===== src/rtl/rv32m_muldiv_unit_if.sv =====
// Request/response bundle between the register-file read/write ports and the
// RV32M multiply/divide unit.
interface rv32m_muldiv_unit_if #(
    parameter int XLEN = 32
);
    logic            start;
    logic [2:0]      funct3;
    logic [XLEN-1:0] rs1_data;
    logic [XLEN-1:0] rs2_data;
    logic [4:0]      rd_in;
    logic            busy;
    logic            done;
    logic            regwrite;
    logic [4:0]      rd_out;
    logic [XLEN-1:0] result;

    modport master (
        output start, funct3, rs1_data, rs2_data, rd_in,
        input  busy, done, regwrite, rd_out, result
    );

    modport slave (
        input  start, funct3, rs1_data, rs2_data, rd_in,
        output busy, done, regwrite, rd_out, result
    );
endinterface


===== src/rtl/rv32m_muldiv_unit.sv =====
// Iterative RV32M multiply/divide unit: magnitudes are latched at start, 32
// shift-add or restoring-divide iterations run in CALC, signs are fixed in FIX.
module rv32m_muldiv_unit #(
    parameter int XLEN = 32
) (
    input logic               clk,
    input logic               rst,
    rv32m_muldiv_unit_if.slave bus
);
    typedef enum logic [1:0] {S_IDLE, S_CALC, S_FIX, S_DONE} state_t;

    state_t            state_q, state_d;
    logic [4:0]        cnt_q, cnt_d;
    logic              done_q, done_d;
    logic [XLEN-1:0]   result_q, result_d;
    logic [4:0]        rd_out_q, rd_out_d;

    logic [2:0]        op_q, op_d;
    logic [4:0]        rd_q, rd_d;
    logic [XLEN-1:0]   opnd_q, opnd_d;
    logic [2*XLEN-1:0] acc_q, acc_d;
    logic [XLEN-1:0]   rem_q, rem_d;
    logic              neg_q, neg_d;
    logic              sa_q, sa_d;
    logic [XLEN-1:0]   res_q, res_d;

    function automatic logic [XLEN-1:0] cneg(input logic [XLEN-1:0] v, input logic n);
        return n ? -v : v;
    endfunction

    function automatic logic [2*XLEN-1:0] cneg_wide(input logic [2*XLEN-1:0] v, input logic n);
        return n ? -v : v;
    endfunction

    // Operand conditioning for the start cycle
    logic            signed_a, signed_b, neg_a, neg_b, div_zero, div_ovf;
    logic [XLEN-1:0] mag_a, mag_b;

    assign signed_a = (bus.funct3 == 3'b001) || (bus.funct3 == 3'b010) ||
                      (bus.funct3 == 3'b100) || (bus.funct3 == 3'b110);
    assign signed_b = (bus.funct3 == 3'b001) || (bus.funct3 == 3'b100) ||
                      (bus.funct3 == 3'b110);
    assign neg_a    = signed_a & bus.rs1_data[XLEN-1];
    assign neg_b    = signed_b & bus.rs2_data[XLEN-1];
    assign mag_a    = cneg(bus.rs1_data, neg_a);
    assign mag_b    = cneg(bus.rs2_data, neg_b);
    assign div_zero = bus.funct3[2] && (bus.rs2_data == '0);
    assign div_ovf  = bus.funct3[2] && !bus.funct3[0] &&
                      (bus.rs1_data == {1'b1, {(XLEN-1){1'b0}}}) && (bus.rs2_data == '1);

    // One iteration of each algorithm
    logic [XLEN:0]     mul_sum, div_sh, div_diff;
    logic              div_ge;
    logic [2*XLEN-1:0] prod_fix;

    assign mul_sum  = {1'b0, acc_q[2*XLEN-1:XLEN]} + (acc_q[0] ? {1'b0, opnd_q} : '0);
    assign div_sh   = {rem_q, acc_q[XLEN-1]};
    assign div_diff = div_sh - {1'b0, opnd_q};
    // A set top bit means the shifted remainder already exceeds any divisor
    assign div_ge   = div_sh[XLEN] | ~div_diff[XLEN];
    assign prod_fix = cneg_wide(acc_q, neg_q);

    always_comb begin
        state_d  = state_q;
        cnt_d    = cnt_q;
        done_d   = 1'b0;
        result_d = result_q;
        rd_out_d = rd_out_q;
        op_d     = op_q;
        rd_d     = rd_q;
        opnd_d   = opnd_q;
        acc_d    = acc_q;
        rem_d    = rem_q;
        neg_d    = neg_q;
        sa_d     = sa_q;
        res_d    = res_q;

        unique case (state_q)
            S_IDLE: begin
                if (bus.start) begin
                    op_d  = bus.funct3;
                    rd_d  = bus.rd_in;
                    sa_d  = neg_a;
                    neg_d = neg_a ^ neg_b;
                    cnt_d = '0;
                    rem_d = '0;
                    if (bus.funct3[2]) begin
                        opnd_d = mag_b;
                        acc_d  = {{XLEN{1'b0}}, mag_a};
                    end else begin
                        opnd_d = mag_a;
                        acc_d  = {{XLEN{1'b0}}, mag_b};
                    end
                    if (div_zero) begin
                        res_d   = bus.funct3[1] ? bus.rs1_data : '1;
                        state_d = S_DONE;
                    end else if (div_ovf) begin
                        res_d   = bus.funct3[1] ? '0 : bus.rs1_data;
                        state_d = S_DONE;
                    end else begin
                        state_d = S_CALC;
                    end
                end
            end
            S_CALC: begin
                cnt_d = cnt_q + 5'd1;
                if (!op_q[2]) begin
                    acc_d = {mul_sum, acc_q[XLEN-1:1]};
                end else begin
                    rem_d = div_ge ? div_diff[XLEN-1:0] : div_sh[XLEN-1:0];
                    acc_d = {acc_q[2*XLEN-1:XLEN], acc_q[XLEN-2:0], div_ge};
                end
                if (cnt_q == 5'd31) begin
                    state_d = S_FIX;
                end
            end
            S_FIX: begin
                if (!op_q[2]) begin
                    res_d = (op_q == 3'b000) ? prod_fix[XLEN-1:0] : prod_fix[2*XLEN-1:XLEN];
                end else if (op_q[1]) begin
                    res_d = cneg(rem_q, sa_q);
                end else begin
                    res_d = cneg(acc_q[XLEN-1:0], neg_q);
                end
                state_d = S_DONE;
            end
            S_DONE: begin
                done_d   = 1'b1;
                result_d = res_q;
                rd_out_d = rd_q;
                state_d  = S_IDLE;
            end
            default: state_d = S_IDLE;
        endcase
    end

    // Control and visible outputs
    always_ff @(posedge clk) begin
        if (rst) begin
            state_q  <= S_IDLE;
            cnt_q    <= '0;
            done_q   <= 1'b0;
            result_q <= '0;
            rd_out_q <= '0;
        end else begin
            state_q  <= state_d;
            cnt_q    <= cnt_d;
            done_q   <= done_d;
            result_q <= result_d;
            rd_out_q <= rd_out_d;
        end
    end

    // Datapath working registers
    always_ff @(posedge clk) begin
        op_q   <= op_d;
        rd_q   <= rd_d;
        opnd_q <= opnd_d;
        acc_q  <= acc_d;
        rem_q  <= rem_d;
        neg_q  <= neg_d;
        sa_q   <= sa_d;
        res_q  <= res_d;
    end

    assign bus.busy     = (state_q != S_IDLE);
    assign bus.done     = done_q;
    assign bus.regwrite = done_q;
    assign bus.rd_out   = rd_out_q;
    assign bus.result   = result_q;
endmodule

===== src/flat_wrapper.sv =====
// flat-port wrapper written by rule: the top's interface ports become plain ports
module rv32m_muldiv_unit_flat 
#(
    parameter int XLEN = 32
)
  (clk, rst, bus_start, bus_funct3, bus_rs1_data, bus_rs2_data, bus_rd_in, bus_busy, bus_done, bus_regwrite, bus_rd_out, bus_result);
  rv32m_muldiv_unit_if #(.XLEN(XLEN)) bus_i ();
  input logic clk;
  input logic rst;
  input wire logic [$bits(bus_i.start)-1:0] bus_start;
  input wire logic [$bits(bus_i.funct3)-1:0] bus_funct3;
  input wire logic [$bits(bus_i.rs1_data)-1:0] bus_rs1_data;
  input wire logic [$bits(bus_i.rs2_data)-1:0] bus_rs2_data;
  input wire logic [$bits(bus_i.rd_in)-1:0] bus_rd_in;
  output wire logic [$bits(bus_i.busy)-1:0] bus_busy;
  output wire logic [$bits(bus_i.done)-1:0] bus_done;
  output wire logic [$bits(bus_i.regwrite)-1:0] bus_regwrite;
  output wire logic [$bits(bus_i.rd_out)-1:0] bus_rd_out;
  output wire logic [$bits(bus_i.result)-1:0] bus_result;
  assign bus_i.start = bus_start;
  assign bus_i.funct3 = bus_funct3;
  assign bus_i.rs1_data = bus_rs1_data;
  assign bus_i.rs2_data = bus_rs2_data;
  assign bus_i.rd_in = bus_rd_in;
  assign bus_busy = bus_i.busy;
  assign bus_done = bus_i.done;
  assign bus_regwrite = bus_i.regwrite;
  assign bus_rd_out = bus_i.rd_out;
  assign bus_result = bus_i.result;
  rv32m_muldiv_unit #(.XLEN(XLEN)) u_core (.clk(clk), .rst(rst), .bus(bus_i));
endmodule

===== config.mk =====
export PLATFORM = asap7
export DESIGN_NAME = rv32m_muldiv_unit_flat
export DESIGN_NICKNAME = d
export VERILOG_FILES = /design/src/rtl/rv32m_muldiv_unit_if.sv /design/src/rtl/rv32m_muldiv_unit.sv /design/src/flat_wrapper.sv
export SDC_FILE = /design/constraint.sdc
export NUM_CORES = 1
export LEC_CHECK = 0
export BUFFER_PORTS_ARGS = -buffer_cell BUFx2_ASAP7_75t_R
export CAP_MARGIN = 20
export CORE_MARGIN = 1.5
export CORE_UTILIZATION = 55
export CORNER = BC
export DETAILED_ROUTE_END_ITERATION = 8
export GPL_TIMING_DRIVEN = 0
export PLACE_DENSITY = 0.73
export SYNTH_ARGS = -nofsm -noshare
export SYNTH_HDL_FRONTEND = slang
export SYNTH_SLANG_ARGS = --single-unit

===== constraint.sdc =====
# times in ps, capacitances in fF
create_clock -name clk -period 1400 [get_ports clk]
set_clock_uncertainty 20 [all_clocks]
set_input_delay 210 -clock clk [delete_from_list [all_inputs] [get_ports clk]]
set_output_delay 210 -clock clk [all_outputs]
set_load 1 [all_outputs]

==> Word-level counts from Yosys, hierarchy flattened <==
Index checks and enable logic that the tools add are counted.
{ "totals": {"ff_bits": 215, "latchBits": 0, "ramBits": 0, "mem_bits_ro": 0, "input_bits": 75, "out_inout_bits": 40, "wordCells": 96, "memories": 0} }
{ "classes": {"addsub": 8, "n_mul": 0, "div_mod_pow": 0, "magnitude_cmp": 0, "n_eq_ne": 15, "n_shift": 0, "muxes": 32, "n_bitwise": 5, "n_reduce_logical": 22} }
{ "ops": {"columns": ["op", "count"], "rows": [
  ["32-bit 2-to-1 mux", 18],
  ["64-bit 2-to-1 mux", 3],
  ["32-bit negator", 4],
  ["32-bit one-hot mux with 2 select lines", 2],
  ["64-bit one-hot mux with 2 select lines", 1],
  ["32-bit equality test, second input constant", 2],
  ["64-bit negator", 1],
  ["32-bit by 33-bit adder with 33-bit output", 1],
  ["33-bit by 32-bit subtractor with 33-bit output", 1],
  ["32-bit logical NOT", 1],
  ["5-bit one-hot mux with 2 select lines", 1],
  ["3-bit AND reduction", 3],
  ["2-bit 2-to-1 mux", 4],
  ["2-bit one-hot mux with 4 select lines", 1],
  ["3-bit equality test, second input constant", 2],
  ["2-bit AND reduction", 3],
  ["2-bit nonzero test", 3],
  ["5-bit by 1-bit adder with 5-bit output, second input constant", 1],
  ["5-bit equality test, second input constant", 1],
  ["1-bit logical OR", 5],
  ["5-bit 2-to-1 mux", 1],
  ["2-bit equality test, second input constant", 2],
  ["1-bit logical AND", 4],
  ["2-bit by 1-bit != test with 1-bit output, second input constant", 2],
  ["13 further kinds", 15]
]} }

==> Logic depth before layout (Yosys ltp) <==
Gate-level depths: netlist (run 1).
{ "depth": {"depth_word": 9, "depth_mapped": 18, "ltp_nobuf": 12} }

==> Worst setup path after synthesis (run 1) <==
No wires, ideal clock.
{ "synth_timing": {"path_kind": "input port to flip-flop", "start": "input bus_rs2_data[2]", "end": "register u_core.res_q[27]", "arrival_time_ps": 462.5, "t_required_ps": 1364.9, "path_slack_ps": 902.4, "stages": 12, "path_cell_list": "OR5x1 OR5x1 BUFx3 OR5x2 NOR2x1 AO21x1 NAND2x1 AO21x1 BUFx4f BUFx3 NAND2x1 OA21x2"} }
{ "synth_between": {"elab_chain_cells": 5, "elab_cells_between_ends": 9, "classes_between": "eq/ne (2); mux (3); reduce/logical (4)"} }
{ "synth_rtl": {"columns": ["element", "line_no", "text"], "rows": [
  ["start, declared", "flat_wrapper.sv:13", "input wire logic [$bits(bus_i.rs2_data)-1:0] bus_rs2_data;"],
  ["32-bit logical NOT", "rv32m_muldiv_unit.sv:47", "assign div_zero = bus.funct3[2] && (bus.rs2_data == '0);"],
  ["1-bit logical AND", "rv32m_muldiv_unit.sv:47", null],
  ["32-bit 2-to-1 mux", "rv32m_muldiv_unit.sv:94", "if (div_zero) begin"],
  ["32-bit 2-to-1 mux", "rv32m_muldiv_unit.sv:80", "if (bus.start) begin"],
  ["32-bit one-hot mux with 2 select lines", "rv32m_muldiv_unit.sv:78", "unique case (state_q)"],
  ["end signal, assigned", "rv32m_muldiv_unit.sv:163", "res_q <= res_d;"],
  ["end, declared", "rv32m_muldiv_unit.sv:25", "logic [XLEN-1:0] res_q, res_d;"]
]} }
Several ways; a longest one is shown, not always the timed one. The select of a mux whose other input is x is not followed.
A chain may end at the register's enable or synchronous reset.

==> Worst setup path in the final report (run 1) <==
{ "layout_timing": {"start": "register u_core.acc_q[0]", "end": "register u_core.acc_q[59]"} }
{ "layout_between": {"elab_chain_cells": 4} }
{ "layout_rtl": {"columns": ["element", "line_no", "text"], "rows": [
  ["start, declared", "rv32m_muldiv_unit.sv:21", "logic [2*XLEN-1:0] acc_q, acc_d;"],
  ["start signal, assigned", "rv32m_muldiv_unit.sv:159", "acc_q <= acc_d;"],
  ["32-bit 2-to-1 mux", "rv32m_muldiv_unit.sv:56", "assign mul_sum = {1'b0, acc_q[2*XLEN-1:XLEN]} + (acc_q[0] ? {1'b0, opnd_q} : '0);"],
  ["32-bit by 33-bit adder with 33-bit output", "rv32m_muldiv_unit.sv:56", null],
  ["64-bit 2-to-1 mux", "rv32m_muldiv_unit.sv:107", "if (!op_q[2]) begin"],
  ["64-bit one-hot mux with 2 select lines", "rv32m_muldiv_unit.sv:78", null]
]} }
No other way between the ends. The select of a mux whose other input is x is not followed.

==> results.md, run 1 <==
Run status:
- The flow ran to the end, and the final reports show no timing, DRC or antenna violations.

Yosys:
- The netlist area before placement is 299.9 um^2.
- The number of instances in the synthesized netlist is 2520.
- The share of flip-flops with an asynchronous set or reset is 0%.
- The distinct cell type count after synthesis is 42.
- The commonest cells after synthesis are 240 x AO21x1_ASAP7_75t_R, 237 x XNOR2x2_ASAP7_75t_R, 215 x DFFHQNx1_ASAP7_75t_R, 212 x BUFx2_ASAP7_75t_R, 202 x INVx1_ASAP7_75t_R.
- The synthesis warning total is 1.
- The share of synthesized area in the top cell type comes to 20.91%.
- The most common cell in the synthesized netlist is AO21x1_ASAP7_75t_R.
- After synthesis, the cell types taking the most area are DFFHQNx1_ASAP7_75t_R 21%, XNOR2x2_ASAP7_75t_R 13%, AO21x1_ASAP7_75t_R 7.0%.
- The average instance in the mapped netlist occupies 0.1190 um^2.
- The most used flip-flop cell after synthesis is DFFHQNx1_ASAP7_75t_R.
- Synthesis inferred 215 register bits.
- The biggest area contributor in the post-synthesis netlist is DFFHQNx1_ASAP7_75t_R.
- Sequential cells were found to cover 20.91% of the synthesized design area.
- The number of nets handed over by synthesis was 2597.

Worst setup path:
- The cell repeated most along the worst path is BUFx2_ASAP7_75t_R.
- STA classifies the critical path startpoint as a flip-flop.
- The arrival time of the worst setup path is 573 ps.
- The slowest library cell on the worst path is DFFHQNx1_ASAP7_75t_R.
- Together, buffers and inverters on the worst path number 7.
- The capturing element type of the critical path is a flip-flop.
- The endpoint required time on the critical path is 1429 ps.
- The path type of the worst setup path is reg -> reg.
- The kind of cell adding the most delay to the critical path is buffers and inverters.
- The depth of the critical timing path with buffers and inverters included is 18.
- The longest individual stage delay on the worst path is 44 ps.
- In this run the worst path has a maximum fanout of 10.
- In this run the worst setup path terminates at u_core.acc_q[59].
- Tracing the worst setup path back leads to its startpoint at u_core.acc_q[0].
- Traced cell by cell, the critical path runs through BUFx2, BUFx3, BUFx2, BUFx2, BUFx2, BUFx2, OR2x2, FAx1, INVx1, OA21x2, OA21x2, OA21x2, OA31x2, OA211x2, OA211x2, OA31x2, XOR2x2, OAI22x1.
- In this run the register-to-register setup slack is 856 ps.
- Counting cells, the worst reg-to-reg path comes to 18.
- The worst register-to-register path begins at u_core.acc_q[0].
- The endpoint identified for the worst register-to-register timing path is u_core.acc_q[59].

Worst hold path:
- In this run the worst hold path is classified as reg -> reg.

Floorplanning:
- The floorplan die area is 694.3 um^2.
- The floorplan die height is 26.35 um.
- After floorplanning, the core was divided into 86 placement rows.
- The die is 26.35 um wide.
- The total area inside the core boundary comes to 541.7 um^2.
- 115 I/O pins were placed.
- For this configuration, the core starts out at a cell density of 55.36%.

Route:
- In the routed design, unresolved DRC markers number 0.
- The count of nets left with antenna violations once routing finished came out at 0.
- Dividing the detail-routed via count by the number of cells gives 9.031.
- Before antenna repair, the detailed router went through 5 iterations.
- The violation count after the first detailed-route iteration is 858.
- Dividing the detail-routed wire length by the instance count gives 3.272 um.
- The routed layout has 25520 vias.
- The detailed-route wire length is 9248 um.

GRT:
- The combined global-route utilization of all metal layers is 15.17%.
- The first global-routing pass estimated 13150 um of wire.
- Entering global routing, the biggest net connects 27 pins.
- Global routing finished with a remaining overflow of 0.
- The via count of the first global-routing pass is 21760.

Clocking:
- At the later pin of the worst-skew pair, clock insertion delay measures 66 ps.
- The maximum buffer depth of the clock tree is 3.
- The count of cells resized by post-cts repair is 0.
- The number of clock buffers inserted by TritonCTS is 15.
- The CTS root buffer is BUFx8_ASAP7_75t_R.
- TritonCTS built the clock tree.
- The H-tree level count is 1.
- The clock input transition at the sequential cells of the worst setup and hold paths is 14 ps.
- For this design, the CTS-stage hold fixing added 0 buffers.
- The clock drives 215 sinks.
- The post-CTS setup buffer count is 0.

STA:
- The setup violation total in the final timing report is 0.
- The number of failing hold endpoints at the final stage is 0.
- Setup slack on the critical path of the routed design comes to 856.0 ps.
- The fraction of the cycle the final worst path needs is 38.86%.
- At the pin with the least slew margin, the transition time is 66.46 ps.
- The final number of max-transition violations is 0.
- The minimum clock period is 544.0 ps.
- The highest clock rate is 1838 MHz.
- For the final routed database, the setup TNS stands at 0 ps.
- Hold is met by 14.22 ps.
- The worst pin sits at a relative slew slack of 79.23%.
- Setup repair after global routing left no endpoint under its margin.

Finish:
- The number of antenna diodes in the final layout is 0.
- The non-filler instance count after layout is 2826.
- The layout has 2915 filler cells.
- The layout overhead on the synthesized area is 6.535%.
- Cells with a size suffix above 1 make up 43.86% of the layout.
- The final net count is 2724.

Power:
- VDD sags by at most 1614 uV.
- The standby leakage power is 224.9 nW.
- For this design the ratio of total power to cell area is 4917 nW/um^2.

Place:
- After legalization and detailed placement, the total HPWL measured 7523 um.
- The setup slack after placement is 851.0 ps.
- The final weighted congestion of routability-driven global placement is 0.6990.
- The number of buffers added on ports is 110.
- Counting tap cells, the placed design contains a total of 2802 instances.

Job:
- Across the run, the number of max-cap violations was 0.
## through the flow
stage	instance area [um^2]	power, W	utilization (%)
6_report	319.5	0.001571	58.98
5_1_grt	319.5	0.001599	58.98
4_1_cts	319.5	0.001553	58.98
3_5_place_dp	312.9	0.001350	57.77
3_3_place_gp	312.9	0.001343	57.77
2_1_floorplan	299.9	0.001219	-
## power by group
part           switching [W]  internal [W]
Clock               0.000100      0.000108
Sequential         0.0000546      0.000339
Combinational       0.000490      0.000479
Total               0.000645      0.000925
## kinds of logic (layout without fill, tap and decap cells)
logic type / Yosys count / in the layout / share of synthesized area, %
XOR/XNOR: 277 / 277 / 14.81
AND/OR/NAND/NOR: 732 / 732 / 22.38
buffers and inverters: 424 / 558 / 8.406
adder cells (fa/ha/maj): 65 / 65 / 2.893
flip-flops: 215 / 215 / 20.91
AO/OA/AOI/OAI: 807 / 807 / 30.60
## layout make-up
class	instances	area, um^2	share of cell area, %
multi-input combinational	1881	212.0	66.35
sequential	215	62.69	19.62
buffer	222	16.37	5.125
inverter	202	8.835	2.766
timing repair buffer	110	8.019	2.510
clock buffer	17	5.045	1.579
tap	172	5.016	1.570
clock inverter	7	1.516	0.4746
## worst min-delay path by stage
| stage | startpoint | end | slack [ps] | cells past startpoint |
|---|---|---|---|---|
| final | u_core.res_q[16] | u_core.bus.result[16] | 14 | 1 |
| after global placement | u_core.bus.rd_out[3] | u_core.bus.rd_out[3] | 15 | 1 |
| after global routing | u_core.res_q[16] | u_core.bus.result[16] | 15 | 1 |
| after detailed placement | u_core.bus.rd_out[3] | u_core.bus.rd_out[3] | 16 | 1 |
| after CTS | u_core.rd_q[2] | u_core.bus.rd_out[2] | 13 | 1 |
| after floorplan | u_core.res_q[25] | u_core.bus.result[25] | 14 | 1 |
## placed cells by master (no fill, tap or decap), types with 8 or more instances in the layout
cell type and instances:
NOR2x1_ASAP7_75t_R 89, AOI21x1_ASAP7_75t_R 42, BUFx16f_ASAP7_75t_R 12, NAND2x1_ASAP7_75t_R 162, AND3x1_ASAP7_75t_R 83, AO22x1_ASAP7_75t_R 19
AND2x2_ASAP7_75t_R 134, OR4x1_ASAP7_75t_R 20, INVx1_ASAP7_75t_R 202, DFFHQNx1_ASAP7_75t_R 215, OR3x1_ASAP7_75t_R 96, AOI211x1_ASAP7_75t_R 8
OAI22x1_ASAP7_75t_R 61, NAND3x1_ASAP7_75t_R 9, AO21x1_ASAP7_75t_R 240, AO32x1_ASAP7_75t_R 56, MAJx2_ASAP7_75t_R 63, OAI21x1_ASAP7_75t_R 52
XOR2x2_ASAP7_75t_R 40, OR2x2_ASAP7_75t_R 49, AND4x1_ASAP7_75t_R 56, BUFx2_ASAP7_75t_R 322, XNOR2x2_ASAP7_75t_R 237, AND5x1_ASAP7_75t_R 22
OA21x2_ASAP7_75t_R 132, BUFx3_ASAP7_75t_R 8, OA211x2_ASAP7_75t_R 121, AO221x1_ASAP7_75t_R 40
## flip-flops by register name, summed over array words and instances (netlist names)
register / cells
u_core.cnt_q: 5
u_core.res_q: 32
u_core.bus.result: 32
u_core.acc_q: 64
u_core.op_q: 3
u_core.neg_q: 1
u_core.sa_q: 1
u_core.bus.rd_out: 5
u_core.opnd_q: 32
u_core.state_q: 2
u_core.rem_q: 32
u_core.rd_q: 5
u_core.bus.done: 1
## per-layer routing
metal  routed length, um  GRT usage, %  vias to the layer above
M7                     0             0                        -
M6                    10             0                        0
M1                     -             -                     9145
M4                  1447         6.104                      290
M5                   452         4.700                       10
M2                  3131         34.07                    13850
M3                  4206         29.29                     2232
(Power assumes the default switching activity.)
==> inputs of run 2 (changes only) <==
ABC_AREA = 1   (was unset)
PLACE_DENSITY = 0.75   (was 0.73)
clock period = 470 ps   (was 1400 ps; I/O delays follow)
==> run 2 against run 1 <==
Against the previous run:
- register-to-register slack got worse by 730 ps
- clock power increased to 2.8 times the previous value
- wire length increased by 4.3%
- utilization about the same
- cell count increased by 15%
- first-iteration DRC count decreased by 26%
- combinational power increased to 2.9 times the previous value
- critical path depth decreased by 5
- sequential power increased to 3.1 times the previous value
- synthesized cell count increased by 16%
- count of clock-buffer cells in the layout increased by 2
==> results.md, run 2 <==
STA:
- The tightest slew margin relative to the limit is 74.64%.
- Setup violations remaining at the end of the flow were counted as 0.
- The fraction of the cycle the final worst path needs is 73.77%.
- The worst hold slack is 2.674 ps.
- The highest clock rate is 2884 MHz.
- The final number of max-transition violations is 0.
- Setup repair after global routing left no endpoint under its margin.
- Adding up every negative setup slack in the final design gives 0 ps.
- The number of failing hold endpoints at the final stage is 0.
- For the pin with the worst max-slew slack, the measured transition is 81.14 ps.
- The clock period could shrink to 346.7 ps.

GRT:
- The first-pass GRT wire length is 13830 um.
- Global routing used 15.15% of the available tracks across all layers.
- Entering global routing, the biggest net connects 26 pins.
- The via count of the first global-routing pass is 23640.
- The total congestion overflow is 0.

Worst setup path:
- The depth of the worst register-to-register path is 13.
- The critical path is of the reg -> reg type.
- The launching point of the worst reg2reg path is u_core.acc_q[31].
- The arrival time of the worst setup path is 382 ps.
- The longest individual stage delay on the worst path is 40 ps.
- STA classifies the critical path startpoint as a flip-flop.
- In this run the worst setup path begins at u_core.acc_q[31].
- The worst register-to-register path has a setup slack of 123 ps.
- Walking the worst path, the cells encountered are BUFx2, INVx1, NOR2x1, FAx1, AOI21x1, OAI21x1, AND2x2, OAI21x1, AOI21x1, BUFx6f, BUFx4f, NAND2x1, AOI22x1.
- The worst reg2reg path endpoint is u_core.acc_q[0].
- The endpoint required time on the critical path is 505 ps.
- The slowest library cell on the worst path is FAx1_ASAP7_75t_R.
- The capturing element type of the critical path is a flip-flop.
- In this run the worst path has a maximum fanout of 10.
- The end of the critical path is u_core.acc_q[0].

Place:
- The number of buffers added on ports is 112.
- Routability-driven placement finished with a final weighted congestion of 0.6651.
- The HPWL after detailed placement is 8304 um.

Clocking:
- In this run the number of H-tree levels came out at 1.
- Post-CTS repair changed the size of 0 cells.
- The clock passes through at most 3 buffers.
- The clock input transition at the sequential cells of the worst setup and hold paths is 15 ps.
- The tree built by TritonCTS fans out to 215 sinks.
- The clock latency on the worst-skew pair is 68 ps.
- TritonCTS built the clock tree.
- The CTS root buffer is BUFx8_ASAP7_75t_R.
- The number of clock buffers inserted by TritonCTS is 14.

Floorplanning:
- From left edge to right edge, the die measures 27.24 um.
- The floorplan has 89 rows.
- The floorplan die area is 741.9 um^2.
- The core region is 581.3 um^2.
- The floorplan die height is 27.24 um.
- For this configuration, the core starts out at a cell density of 55.58%.
- 115 I/O pins were placed.

Route:
- The length of the first detailed-routing pass in iterations is 4.
- The vias per cell is 8.290.
- The total M3 wirelength after detailed routing is 4773 um.
- The total DRC errors in the routed layout is 0.
- The first routing iteration left 633 violations.
- After detailed routing, the average wire length per cell comes to 2.971 um.
- The number of nets with antenna violations after routing is 0.
- The detailed-route wire length is 9645 um.
- Summed over all nets, wire length on M4 after detailed routing comes to 1317 um.
- The total via count after detailed routing is 26910.
- After detailed routing, the wire length on M2 is 3145 um.

Yosys:
- The distinct cell type count after synthesis is 42.
- The biggest area contributor in the post-synthesis netlist is DFFHQNx1_ASAP7_75t_R.
- The part of the Yosys area used for sequential elements is 19.40%.
- Synthesis inferred 215 register bits.
- By count the netlist is led by 402 x INVx1_ASAP7_75t_R, 313 x NOR2x1_ASAP7_75t_R, 292 x NAND2x1_ASAP7_75t_R, 247 x AO21x1_ASAP7_75t_R, 223 x OAI21x1_ASAP7_75t_R.
- The synthesized net count is 3004.
- For this run, the number of Yosys warnings is 1.
- The share of flip-flops with an asynchronous set or reset is 0%.
- The synthesized netlist occupies a cell area of 323.1 um^2.
- The most used flip-flop cell after synthesis is DFFHQNx1_ASAP7_75t_R.
- In the post-synthesis netlist, the cell with the most instances is INVx1_ASAP7_75t_R.
- By area the synthesized netlist is led by DFFHQNx1_ASAP7_75t_R 19%, NOR2x1_ASAP7_75t_R 8.5%, OAI21x1_ASAP7_75t_R 8.0%.
- The mean area per synthesized cell is 0.1104 um^2.
- Synthesis produced 2927 cells.
- Summed over its instances, the top area cell type makes up 19.40% of the synthesized netlist area.

Worst hold path:
- The class of the worst hold path is in -> reg.

Finish:
- In the layout the commonest cells are 402 x INVx1_ASAP7_75t_R, 313 x NOR2x1_ASAP7_75t_R, 292 x NAND2x1_ASAP7_75t_R.
- The library cell used most frequently in the layout, excluding fill and tap cells, is INVx1_ASAP7_75t_R.
- The layout overhead on the synthesized area is 6.087%.
- The antenna diode instance count is 0.
- The number of flip-flops in the largest register is 64.
- The net count of the finished layout is 3137.
- The register ranked first by flip-flop count is u_core.acc_q.
- The layout cell share with drive strength beyond 1 is 27.74%.

Power:
- The ratio of total power to cell area is 13570 nW/um^2.
- The standby leakage power is 226.2 nW.
- The largest vdd supply drop is 4819 uV.

Run status:
- The flow ran to the end, and the final reports show no timing, DRC or antenna violations.

Job:
- Max-cap violations in this run came to 0.
[run 2: cell count changes in the layout (fill, tap and decap cells not counted), sizes merged, moves of 45 or more]
cell and delta:
INV +202, AO32 -47, NAND2 +133, OA211 -115, AOI21 +160, XNOR2 -203, OR3 -89, AND2 +45
NOR2 +229, BUF -61, XOR2 +102, OAI21 +171
[run 2: worst min path at each step]
stage | from | endpoint | cells after the start | slack (ps)
3_3_place_gp | u_core.res_q[4] | u_core.bus.result[4] | 2 | 24
4_1_cts | bus_funct3[0] | u_core.op_q[0] | 2 | 3
3_5_place_dp | u_core.res_q[5] | u_core.bus.result[5] | 2 | 24
5_1_grt | bus_funct3[0] | u_core.op_q[0] | 2 | 2
2_1_floorplan | u_core.rem_q[7] | u_core.rem_q[7] | 1 | 22
6_report | bus_funct3[0] | u_core.op_q[0] | 2 | 3
[run 2: critical path: cells and delay by family, from the launching register on]
| kind | cells | cell delay, ps |
|---|---|---|
| buffers and inverters | 4 | 96 |
| adders and majority gates | 1 | 40 |
| AOI/OAI and AO/OA | 5 | 81 |
| and+or+nand+nor | 3 | 57 |
| DFF | 1 | 34 |
[run 2: cells by family after synthesis]
group,after synthesis,synth area share [%]
compound gates,965,33.40
simple gates,986,28.20
xor+xnor,176,8.736
fa+ha+maj,28,1.182
flops,215,19.40
buf+inv,557,9.088
[run 2: where the power goes]
| part | total [W] | internal [W] | switching (W) |
|---|---|---|---|
| Clock | 0.000589 | 0.000303 | 0.000285 |
| Sequential | 0.00122 | 0.000996 | 0.000222 |
| Combinational | 0.00284 | 0.00120 | 0.00164 |
| Total | 0.00465 | 0.00250 | 0.00215 |
[run 2: per-stage QoR]
stage	setup WS [ps]	util (%)	total power [W]	instance area, um^2	std cells
5_1_grt	118.8	58.97	0.004740	342.8	3246
3_3_place_gp	113.5	57.88	0.004002	336.5	3217
4_1_cts	132.3	58.97	0.004594	342.8	3246
3_5_place_dp	113.7	57.88	0.004027	336.5	3217
6_report	123.3	58.97	0.004651	342.8	3246
2_1_floorplan	165.3	-	0.003602	323.1	2927
[run 2: what timing repair did]
item,4_1_cts,5_1_grt
hold buffers,5,0
setup buffers,0,0
endpoints found under the hold margin,5,0
[run 2: layout make-up]
| cell class | instances | area (um^2) |
|---|---|---|
| well taps | 178 | 5.190 |
| flip-flops and latches | 215 | 62.69 |
| multi-input cells | 2155 | 231.1 |
| clock inverters | 5 | 0.9914 |
| repair buffers | 117 | 8.529 |
| inverters | 405 | 17.77 |
| plain buffers | 152 | 11.59 |
| clock buffers | 19 | 4.957 |
| fillers | 3154 | 238.5 |
[run 2: routing by layer]
| layer | vias up | global-route usage (%) | part of all wire [%] |
|---|---|---|---|
| M1 | 9926 | - | - |
| M6 | 4 | 0.01667 | 0.24 |
| M3 | 2135 | 31.90 | 49 |
| M5 | 20 | 3.778 | 3.9 |
| M7 | - | 0.1208 | 0.083 |
| M2 | 14530 | 32.43 | 33 |
| M4 | 297 | 5.230 | 14 |
==> inputs of run 3 (changes only) <==
PLACE_DENSITY = 0.73   (was 0.75)
clock period = 329 ps   (was 470 ps; I/O delays follow)
==> run 3 against run 2 <==
Against the previous run:
- setup slack got worse by 120 ps
- critical path depth unchanged
- cell area grew 0.80%
- largest cell class unchanged
- count of clock-buffer cells in the layout unchanged
- fmax rose by 6.8%
- power rose by 44%
- critical path type unchanged
- clock power rose by 49%
==> results.md, run 3 (same netlist as run 2, synthesis figures left out) <==
Worst setup path:
- The number of buffers and inverters on the critical path is 4.
- The kind of cell adding the most delay to the critical path is buffers and inverters.
- The largest single stage delay on the critical path is 34 ps.
- The worst setup path is captured at a flip-flop.
- The signal on the critical path passes through BUFx2, INVx2, NOR2x2, FAx1, AOI21x1, OAI21x1, AND2x2, OAI21x1, AOI21x1, BUFx6f, BUFx4f, NOR2x1, OAI22x1.
- The slowest stage of the critical path is the DFFHQNx1_ASAP7_75t_R cell.
- The critical path is of the reg -> reg type.
- Of all nets on the critical path, the largest fanout is 10.
- The endpoint required time on the critical path is 359 ps.
- Data arrives at the worst endpoint at 355 ps.
- STA classifies the critical path startpoint as a flip-flop.

Power:
- The completed layout was analyzed and its total power is 0.006711 W.
- The worst-case IR drop observed on VDD is 7706 uV.
- The analysis attributes to cell leakage a power of 228.0 nW.
- The ratio of total power to cell area is 19420 nW/um^2.

STA:
- The final number of max-transition violations is 0.
- The total negative setup slack is 0 ps.
- Derived from the worst setup path, the maximum achievable clock frequency is 3081 MHz.
- The tightest slew margin relative to the limit is 73.52%.
- For the pin with the worst max-slew slack, the measured transition is 84.73 ps.
- Across all setup checks in the final design, the least slack found is 4.435 ps.
- The worst path in the final design needs a cycle of 324.6 ps, including I/O delays and setup.
- The number of failing hold endpoints at the final stage is 0.
- Setup violations remaining at the end of the flow were counted as 0.
- In the finished design, the share of the clock period the worst path needs comes to 98.65%.

Clocking:
- The clock input transition at the sequential cells of the worst setup and hold paths is 17 ps.
- The clock latency on the worst-skew pair is 67 ps.
- The longest clock path from root to sink contains 3 buffers.
- The number of clock sinks is 215.
- The TritonCTS clock tree is done.
- TritonCTS created 14 clock buffers.
- The H-tree level count is 1.
- Clock tree synthesis selected as its root buffer the cell BUFx8_ASAP7_75t_R.

Route:
- For this run, design rule violations remaining after detail routing come to 0.
- After detailed routing, the average wire length per cell comes to 3.007 um.
- After detailed routing, the total wire length is 9841 um.
- The detailed router placed 27070 vias in this run.
- In the routed layout, each cell is associated on average with a via count of 8.270.
- Wire segments on M3 add up to 4902 um in the final route.
- Once detail routing completed, the nets flagged for antenna violations numbered 0.
- The wire length on M4 is 1365 um.
- The detailed router put a total of 3165 um of wire on M2.
- The detailed router finished its first iteration with 515 violations.
- The length of the first detailed-routing pass in iterations is 4.

Place:
- After legalization and detailed placement, the total HPWL measured 8421 um.
- The setup slack after placement is -17.42 ps.
- After detailed placement, the total cell area comes to 336.5 um^2.
- Port buffering added 112 buffers.
- The congestion estimate from routability-driven global placement came to 0.6812.

Finish:
- The design area is 345.5 um^2.
- The register ranked first by flip-flop count is u_core.acc_q.
- In the final layout, the multi-input gates occupy 231.2 um^2.
- In the final layout, flip-flops and latches occupy 62.69 um^2.
- The register with the most flip-flops in the layout has 64 of them.
- The final net count is 3164.
- Compared with the post-synthesis result, the final layout area differs by 6.940%.
- The layout cell share with drive strength beyond 1 is 28.47%.
- The antenna diode instance count is 0.
- The most common cell after layout, fill and taps aside is INVx1_ASAP7_75t_R.
- The layout has 3065 filler cells.
- The library cells used most frequently in the layout, excluding fill and tap cells, are 401 x INVx1_ASAP7_75t_R, 312 x NOR2x1_ASAP7_75t_R, 291 x NAND2x1_ASAP7_75t_R.

Worst hold path:
- The class of the worst hold path is in -> reg.

GRT:
- The via count of the first global-routing pass is 23900.
- Global routing finished with a remaining overflow of 0.
- The first global-routing pass estimated 14130 um of wire.
- Global routing used 15.55% of the available tracks across all layers.
- Entering global routing, the biggest net connects 26 pins.

Floorplanning:
- The initialized floorplan defines 89 standard-cell rows.
- For this configuration, the core starts out at a cell density of 55.58%.
- The core region is 581.3 um^2.
- 115 I/O pins were placed.
- The floorplan die height is 27.24 um.
- The horizontal extent of the die is 27.24 um.
- The floorplan die area is 741.9 um^2.

Run status:
- The flow ran to the end, and the final reports show no timing, DRC or antenna violations.

Job:
- The max capacitance violation total is 0.
run 3: layout make-up:
cell class,instances,area share (%)
inverter,405,5.148
tap,178,1.502
sequential,215,18.14
multi-input combinational,2155,66.90
clock buffer,19,1.561
clock inverter,5,0.3291
buffer,151,3.342
timing repair buffer,145,3.072
run 3: through the flow:
| stage | cells | util [%] | hold slack, ps |
|---|---|---|---|
| floorplan | 2927 | - | 21.88 |
| global placement | 3217 | 57.88 | 23.66 |
| detailed placement | 3217 | 57.88 | 23.97 |
| CTS | 3271 | 59.39 | 0.04406 |
| global route | 3273 | 59.44 | 0.6165 |
| finish | 3273 | 59.44 | 1.295 |
run 3: path summary, 6_finish.rpt:
| path | from | to | slack (ps) | cells after the start |
|---|---|---|---|---|
| max reg2reg | u_core.acc_q[31] | u_core.rem_q[8] | 4 | 13 |
| max | u_core.acc_q[31] | u_core.rem_q[8] | 4 | 13 |
| min reg2reg | u_core.res_q[14] | u_core.bus.result[14] | 22 | 2 |
| min | bus_rs1_data[9] | u_core.res_q[9] | 1 | 4 |
run 3: where the power goes:
| part | switching (W) | internal, W | total, W |
|---|---|---|---|
| combinational | 0.00235 | 0.00173 | 0.00408 |
| clock | 0.000402 | 0.000475 | 0.000878 |
| sequential | 0.000327 | 0.00142 | 0.00175 |
run 3: routing by layer:
layer | GRT usage (%) | up-vias | part of all wire [%]
M2 | 32.73 | 14530 | 32
M3 | 33.08 | 2240 | 50
M1 | - | 9980 | -
M4 | 5.381 | 296 | 14
M5 | 3.864 | 13 | 3.9
M7 | 0.3095 | - | 0.21
M6 | 0 | 6 | 0.051
run 3: worst min-delay path, delay by kind of cell:
kind / cells / cell delay (ps)
AO/OA/AOI/OAI: 2 / 17
buffers and inverters: 1 / 14
adder cells (fa/ha/maj): 1 / 21
run 3: what timing repair did:
action | in CTS | in global routing
hold endpoints to repair | 19 | 0
gates cloned | 0 | 0
hold buffers | 30 | 0
gates resized for setup | 1 | 3
pin swaps | 1 | 2
setup endpoints to repair | 30 | 13
setup buffers | 1 | 2
